File: config.mk
export PLATFORM = asap7
export DESIGN_NAME = slice_adder_sequencer
export DESIGN_NICKNAME = d
export VERILOG_FILES = /design/src/rtl/slice_adder_sequencer.sv
export SDC_FILE = /design/constraint.sdc
export NUM_CORES = 1
export LEC_CHECK = 0
export BUFFER_PORTS_ARGS = -buffer_cell BUFx4_ASAP7_75t_R
export CAP_MARGIN = 20
export CORE_AREA = 1 1 8.5 8.7
export CORNER = WC
export CTS_BUF_LIST = BUFx8_ASAP7_75t_R
export DETAILED_ROUTE_END_ITERATION = 12
export DIE_AREA = 0 0 9.5 9.7
export PLACE_DENSITY = 0.9
export SYNTH_ARGS = -nofsm -noshare
export SYNTH_HDL_FRONTEND = slang
export SYNTH_SLANG_ARGS = --single-unit
File: constraint.sdc
# times in ps, capacitances in fF
create_clock -name clk -period 360 [get_ports clk]
set_clock_uncertainty 20 [all_clocks]
set_input_delay 18 -clock clk [delete_from_list [all_inputs] [get_ports clk]]
set_output_delay 18 -clock clk [all_outputs]
set_load 5 [all_outputs]
File: src/rtl/slice_adder_sequencer.sv
// Multi-cycle adder controller: walks two WIDTH-bit operands through an external
// 3-bit slice adder, LSB slice first, and assembles the full-width sum and carry-out.
module slice_adder_sequencer #(
    parameter int WIDTH = 12
) (
    input  logic             clk,
    input  logic             rst_n,
    input  logic             in_valid,
    output logic             in_ready,
    input  logic [WIDTH-1:0] in_a,
    input  logic [WIDTH-1:0] in_b,
    input  logic             in_cin,
    output logic [2:0]       add_a,
    output logic [2:0]       add_b,
    output logic             add_cin,
    input  logic [2:0]       add_sum,
    input  logic             add_cout,
    output logic             out_valid,
    input  logic             out_ready,
    output logic [WIDTH-1:0] out_sum,
    output logic             out_cout,
    output logic             busy
);

    localparam int SLICES = WIDTH / 3;
    localparam int IDXW   = (SLICES > 1) ? $clog2(SLICES) : 1;
    localparam logic [IDXW-1:0] LAST_IDX = IDXW'(SLICES - 1);

    typedef enum logic [1:0] {
        ST_IDLE = 2'd0,
        ST_RUN  = 2'd1,
        ST_DONE = 2'd2
    } state_t;

    state_t           state_r;
    state_t           state_s;
    logic [WIDTH-1:0] a_sh_r;
    logic [WIDTH-1:0] b_sh_r;
    logic [WIDTH-1:0] sum_sh_r;
    logic             carry_r;
    logic [IDXW-1:0]  idx_r;
    logic [WIDTH+2:0] sum_cat_s;
    logic             run_s;
    logic             done_s;

    // New slice sum enters at the top; after SLICES shifts slice 0 sits at the bottom.
    assign sum_cat_s = {add_sum, sum_sh_r};
    assign run_s     = (state_r == ST_RUN);
    assign done_s    = (state_r == ST_DONE);

    // Everything below decodes straight from registers, so no in_* signal reaches an output.
    assign add_a     = run_s  ? a_sh_r[2:0] : 3'd0;
    assign add_b     = run_s  ? b_sh_r[2:0] : 3'd0;
    assign add_cin   = run_s  ? carry_r     : 1'b0;
    assign out_valid = done_s;
    assign out_sum   = done_s ? sum_sh_r    : {WIDTH{1'b0}};
    assign out_cout  = done_s ? carry_r     : 1'b0;
    assign in_ready  = (state_r == ST_IDLE);
    assign busy      = (state_r != ST_IDLE);

    // State register
    always_ff @(posedge clk or negedge rst_n) begin
        if (!rst_n) begin
            state_r <= ST_IDLE;
        end else begin
            state_r <= state_s;
        end
    end

    // Next-state logic: accept in IDLE, step through slices in RUN, hold result in DONE
    always_comb begin
        state_s = state_r;
        case (state_r)
            ST_IDLE: begin
                if (in_valid) begin
                    state_s = ST_RUN;
                end else begin
                    state_s = ST_IDLE;
                end
            end
            ST_RUN: begin
                if (idx_r == LAST_IDX) begin
                    state_s = ST_DONE;
                end else begin
                    state_s = ST_RUN;
                end
            end
            ST_DONE: begin
                if (out_ready) begin
                    state_s = ST_IDLE;
                end else begin
                    state_s = ST_DONE;
                end
            end
            default: begin
                state_s = ST_IDLE;
            end
        endcase
    end

    // Operand/result shift registers, running carry and slice counter
    always_ff @(posedge clk or negedge rst_n) begin
        if (!rst_n) begin
            a_sh_r   <= {WIDTH{1'b0}};
            b_sh_r   <= {WIDTH{1'b0}};
            sum_sh_r <= {WIDTH{1'b0}};
            carry_r  <= 1'b0;
            idx_r    <= {IDXW{1'b0}};
        end else begin
            case (state_r)
                ST_IDLE: begin
                    if (in_valid) begin
                        a_sh_r   <= in_a;
                        b_sh_r   <= in_b;
                        sum_sh_r <= {WIDTH{1'b0}};
                        carry_r  <= in_cin;
                        idx_r    <= {IDXW{1'b0}};
                    end
                end
                ST_RUN: begin
                    a_sh_r   <= a_sh_r >> 3'd3;
                    b_sh_r   <= b_sh_r >> 3'd3;
                    sum_sh_r <= sum_cat_s[WIDTH+2:3];
                    carry_r  <= add_cout;
                    idx_r    <= idx_r + {{(IDXW-1){1'b0}}, 1'b1};
                end
                ST_DONE: begin
                    sum_sh_r <= sum_sh_r;
                    carry_r  <= carry_r;
                end
                default: begin
                    idx_r <= {IDXW{1'b0}};
                end
            endcase
        end
    end

endmodule

==> summary.txt, run 1 <==
Die height: 9.70 µm
First-pass GRT wire length: 1030 µm
Critical path capture point type: flop
Reg2Reg Launch Point: state_r[0]$_DFF_PN0_
Vias in the first global route: 2181
Tot Pwr: 626 µW
Syn_area_per_cell: 0.160 µm²
Post-synth top flop: DFFASRHQNx1
Synth top area cells: DFFASRHQNx1 51%, AOI221x1 12%, AND3x1 7.2%, OAI22x1 4.8%, INVx1 4.7%
WP data required: 382 ps
Failing checks: negative setup slack
# diodes: 0
FF-to-FF setup slack: -14 ps
Initial DRT Pass Iterations: 3
Via density: 6.46
Fin worst setup slack: -14.3 ps
M4 wire len: 77 µm
Leak: 0.517 µW
Maximum vdd ir drop: 4.23 mV
CTS buffer count: 5
Worst rel slew slack: 0.675
Clock slew at reported path FFs: 25 ps
CTS tree: done
Port Buffers: 55
DRT M2 WL: 214 µm
Fin util: 0.791
Final cell count without fillers: 370
WL final: 694 µm
Largest net degree at the start of global routing: 42
Clk buf depth: 2
GR Util All Layers: 0.0867
Fraction of registers with async set/reset: 1.00
Top post-synthesis cells by count: 41 x DFFASRHQNx1, 33 x INVx1, 25 x AND3x1, 18 x AOI221x1, 15 x NOR2x1
Final max-slew violation count: 0
Vias: 2392
Clk pwr share: 0.129
H-Tree Depth: 2
Min cycle time layout: 374 ps
FMAX: 2670 MHz
Area leader, netlist: DFFASRHQNx1
# IOs: 56
Synthesized flop and latch total: 41
Initial DRC Count: 38
DR DRC count: 0
Crit path to: carry_r$_DFFE_PN0P_
Worst-skew pair later-pin latency: 68 ps
P per Cell Area: 14000 nW/µm²
Crit share post-route: 1.04
Worst-path fanout max: 3
Dpl cells: 328
Outcome: finished with violations
Starting Density: 0.542
MaxCap Viol Count: 0
Die X-Extent: 9.50 µm
M3 routed WL: 365 µm
Internal power: 375 µW
Comb power frac: 0.524
Multi-input gate area: 12.3 µm²
Worst Setup SP: state_r[0]$_DFF_PN0_
Root Driver: BUFx8
Mapped cell area: 30.5 µm²
R2r endpoint: carry_r$_DFFE_PN0P_
Most common cell in the netlist: DFFASRHQNx1
Yosys warnings: 1
Worst-path cell chain: BUFx3 > BUFx3 > BUFx2 > BUFx2 > AND3x1 > AO21x1 > AO22x2
Slowest CP cell: DFFASRHQNx1
Top-area cell type share of the netlist area: 0.509
Die ar.: 92.2 µm²
Crit Path Class: flop to flop
WHS: 0.900 ps
Switching share of power: 0.401
Clk sinks: 41
Core Rows: 28
Fillers: 208
Cell count after synthesis: 191
Final setup viols: 27
Startpoint Class: flop
Final Hold Fails: 0
Final ANT Viol Nets: 0
Post-synth cell types: 22
CP peak stage delay: 94 ps
Unrepaired setup endpoints after global routing: yes
Share of cells above drive strength 1: 0.411
Sequential share of power: 0.347
R2R cell count: 7
Final nets: 346
Register area share after synthesis: 0.509
Tightest Hold Check Type: primary input to flop
Switch Pwr: 251 µW
GR Overflow Total: 0
Placeable Area: 56.3 µm²
Worst-margin pin slew: 104 ps
Final HPWL DP: 398 µm
CP Data Arrival Time: 396 ps
Sequential Area: 15.5 µm²
Post-DR wirelength/cell: 1.88 µm
GP Congestion: 0.503
P&R area growth vs syn: 45.9%
## power by group through the flow
stage / combinational [µW] / sequential [µW] / clock, µW
6_report: 328 / 217 / 80.5
5_1_grt: 340 / 220 / 83.6
4_1_cts: 300 / 213 / 80.0
3_5_place_dp: 258 / 215 / 0
3_3_place_gp: 254 / 213 / 0
2_1_floorplan: 217 / 209 / 0
## critical path, delay by kind of cell (launching register included)
| kind | cells | cell delay (ps) |
|---|---|---|
| AOI/OAI and AO/OA | 2 | 59 |
| and+or+nand+nor | 1 | 37 |
| DFF | 1 | 94 |
| buffers and inverters | 4 | 138 |
## routing by layer
layer  part of all wire  track usage  vias to the layer above
M3                 0.53        0.176                      205
M2                 0.31        0.186                     1290
M5                0.053       0.0373                        0
M6                    0            0                        0
M4                 0.11       0.0252                       43
M7                    0            0                        -
M1                    -            -                      854
## flip-flops by register name, indices dropped and copies added (netlist names)
signal    count
a_sh_r       12
idx_r         2
b_sh_r       12
state_r       2
carry_r       1
sum_sh_r     12
## area by class of cell
type	instances	share of cell area
clock buffer	6	0.0236
clock inverter	2	0.00262
inverter	34	0.0360
multi-input combinational	93	0.275
sequential	41	0.349
tap	56	0.0366
tie	41	0.0402
timing repair buffer	97	0.237
## metrics by stage
step / setup WS [ps] / setup TNS [ps] / cell area, µm²
after floorplan: 17.2 / 0 / 32.3
final: -14.3 / -138 / 44.6
after global placement: 30.9 / 0 / 38.3
after global routing: -17.9 / -317 / 44.6
after detailed placement: 23.6 / 0 / 38.3
after CTS: -9.77 / -96.5 / 42.8
## cells in the final DEF (no fill, tap or decap)
cell and n:
XOR2x2 1, INVx2 1, AO22x2 1, NAND2x1 1, AND2x4 2, BUFx2 24, NAND2x2 2, OR2x2 1
BUFx4 32, DFFASRHQNx1 41, BUFx12f 1, BUFx3 9, TIEHIx1 41, BUFx8 6, AO32x1 10, AND3x4 1
AND2x2 1, AND2x6 1, BUFx4f 1, AOI221x1 18, INVx1 31, NOR2x2 9, AND3x1 24, BUFx6f 30
INVx3 3, INVx4 1, OA21x2 2, NOR2x1 6, OAI21x1 1, OAI22x1 10, AO21x1 2
## cells by family (layout without fill, tap and decap cells)
group                  after synthesis  count (layout)  share of synthesized area
flip-flops                          41              41                      0.509
buffers and inverters               58             139                      0.122
XOR/XNOR                             1               1                    0.00525
AND/OR/NAND/NOR                     46              48                      0.136
other                                1              41                    0.00143
AO/OA/AOI/OAI                       44              44                      0.227
## what timing repair did
action                                  4_1_cts  5_1_grt
hold buffers                                 15        0
hold endpoints to repair                     51        0
setup buffers                                10        7
endpoints found under the setup margin       19       49
cloned                                        1        2
pin swaps                                     3        1
## worst min path at each step
stage | start | endpoint | slack [ps] | depth (start not counted)
finish | in_b[11] | b_sh_r[11]$_DFFE_PN0P_ | 0.9 | 3
global route | in_b[11] | b_sh_r[11]$_DFFE_PN0P_ | -0.1 | 3
CTS | in_b[10] | b_sh_r[10]$_DFFE_PN0P_ | 2 | 3
detailed placement | out_ready | state_r[1]$_DFF_PN0_ | 25 | 2
global placement | out_ready | state_r[1]$_DFF_PN0_ | 25 | 2
floorplan | rst_n | a_sh_r[0]$_DFFE_PN0P_ | -30 | 0
(Power assumes the default switching activity.)
==> run 2: changes to the inputs <==
MAX_ROUTING_LAYER = M5   (was not set)
SKIP_CTS_REPAIR_TIMING = 1   (was not set)
==> summary.txt, run 2 (synthesized netlist as in run 1, its figures left out) <==
Initial DRC Count: 39
CP Data Arrival Time: 394 ps
Worst-path fanout max: 13
CP peak stage delay: 113 ps
Comb power frac: 0.518
M4 wire len: 50 µm
Sequential Area: 15.5 µm²
Die height: 9.70 µm
Placeable Area: 56.3 µm²
Delay-heaviest family, CP: buffers and inverters
Port Buffers: 55
# IOs: 56
Switching share of power: 0.397
Unrepaired setup endpoints after global routing: yes
Fin worst setup slack: -15.1 ps
Sequential share of power: 0.361
Multi-input gate area: 11.4 µm²
Largest net degree at the start of global routing: 42
Worst-skew pair later-pin latency: 67 ps
MaxCap Viol Count: 0
P per Cell Area: 13900 nW/µm²
FMAX: 2670 MHz
Final Hold Fails: 0
Min cycle time layout: 375 ps
FF-to-FF setup slack: -15 ps
Clk buf depth: 2
Clock slew at reported path FFs: 23 ps
First-pass GRT wire length: 922 µm
Leak: 0.467 µW
Placed Area: 38.3 µm²
Die ar.: 92.2 µm²
Die X-Extent: 9.50 µm
CTS tree: done
GR Util All Layers: 0.101
Worst path depth: 5
Initial DRT Pass Iterations: 4
# diodes: 0
WHS: 2.10 ps
Tot Pwr: 594 µW
Final nets: 341
Fillers: 234
Core Rows: 28
Starting Density: 0.542
WP data required: 379 ps
Internal power: 358 µW
Failing checks: negative setup slack
DR DRC count: 0
Final Cell Area: 42.7 µm²
Final ANT Viol Nets: 0
Final max-slew violation count: 0
WL final: 621 µm
Share of cells above drive strength 1: 0.364
Biggest regs: a_sh_r: 12 flops, b_sh_r: 12 flops, sum_sh_r: 12 flops
DRT M2 WL: 215 µm
Worst-margin pin slew: 102 ps
Maximum vdd ir drop: 4.21 mV
R2R cell count: 5
Hold path cells: 3
Setup_tns: -210 ps
Switch Pwr: 236 µW
Via density: 6.25
Tightest Hold Check Type: primary input to flop
Post-DR wirelength/cell: 1.71 µm
Outcome: finished with violations
M3 routed WL: 319 µm
CTS buffer count: 5
Worst Path Buf+Inv: 3
Startpoint Class: flop
Crit share post-route: 1.04
Slowest CP cell: DFFASRHQNx1
Clk pwr share: 0.121
Vias in the first global route: 2016
Crit Path Class: flop to flop
GR Overflow Total: 0
P&R area growth vs syn: 39.8%
Root Driver: BUFx8
Critical path capture point type: flop
Vias: 2276
Most frequent cells in the layout: 41 x DFFASRHQNx1, 41 x TIEHIx1, 36 x BUFx4, 31 x INVx1, 29 x BUFx2
Final setup viols: 24
Final HPWL DP: 408 µm
Worst-path cell chain: INVx3 > BUFx2 > OAI21x1 > BUFx6f > AO32x1
Clk sinks: 41
GP Congestion: 0.546
Worst rel slew slack: 0.683
H-Tree Depth: 2
==> run 2: cell types whose count changed in the layout (fill, tap and decap cells not counted), moves of 4 or more <==
cell | previous run | this run
BUFx6f | 30 | 26
BUFx4 | 32 | 36
BUFx2 | 24 | 29
NOR2x1 | 6 | 15
BUFx3 | 9 | 2
NOR2x2 | 9 | 0
==> run 2: through the flow <==
| stage | setup slack, ps | std cells | util |
|---|---|---|---|
| floorplan | 17.2 | 231 | - |
| global placement | 30.9 | 328 | 0.680 |
| detailed placement | 24.3 | 328 | 0.680 |
| CTS | -39.3 | 335 | 0.698 |
| global route | -25.4 | 364 | 0.758 |
| finish | -15.1 | 364 | 0.758 |
==> run 2: worst reg2reg max path: stages, from the launching register on <==
cell and delay, ps:
DFFASRHQNx1 113, INVx3 34, BUFx2 39, OAI21x1 46, BUFx6f 52, AO32x1 44
==> run 2: layout make-up <==
type,instances,share of cell area
clock buffers,5,0.0205
repair buffers,93,0.228
flip-flops and latches,41,0.364
clock inverters,2,0.00307
multi-input cells,92,0.267
tie cells,41,0.0420
well taps,56,0.0382
inverters,34,0.0365
==> run 2: power by group through the flow <==
| stage | sequential, µW | combinational [µW] | clock (µW) |
|---|---|---|---|
| 3_3_place_gp | 213 | 254 | 0 |
| 4_1_cts | 214 | 260 | 72.7 |
| 5_1_grt | 218 | 320 | 76.0 |
| 6_report | 215 | 308 | 72.2 |
| 2_1_floorplan | 209 | 217 | 0 |
| 3_5_place_dp | 215 | 258 | 0 |
==> run 2: worst paths after layout <==
| kind | startpoint | end |
|---|---|---|
| setup / recovery | state_r[0]$_DFF_PN0_ | b_sh_r[11]$_DFFE_PN0P_ |
| hold / removal | in_b[9] | b_sh_r[9]$_DFFE_PN0P_ |
| setup reg to reg | state_r[0]$_DFF_PN0_ | b_sh_r[11]$_DFFE_PN0P_ |
| hold reg to reg | sum_sh_r[11]$_DFFE_PN0P_ | sum_sh_r[8]$_DFFE_PN0P_ |
| max in group asynchronous | rst_n | sum_sh_r[9]$_DFFE_PN0P_ |
| min in group asynchronous | rst_n | b_sh_r[0]$_DFFE_PN0P_ |
==> run 2: per-layer routing <==
layer,part of all wire,GRT usage
M2,0.35,0.169
M3,0.51,0.148
M4,0.081,0.0243
M5,0.058,0.0422
M6,0,-
M7,0,-
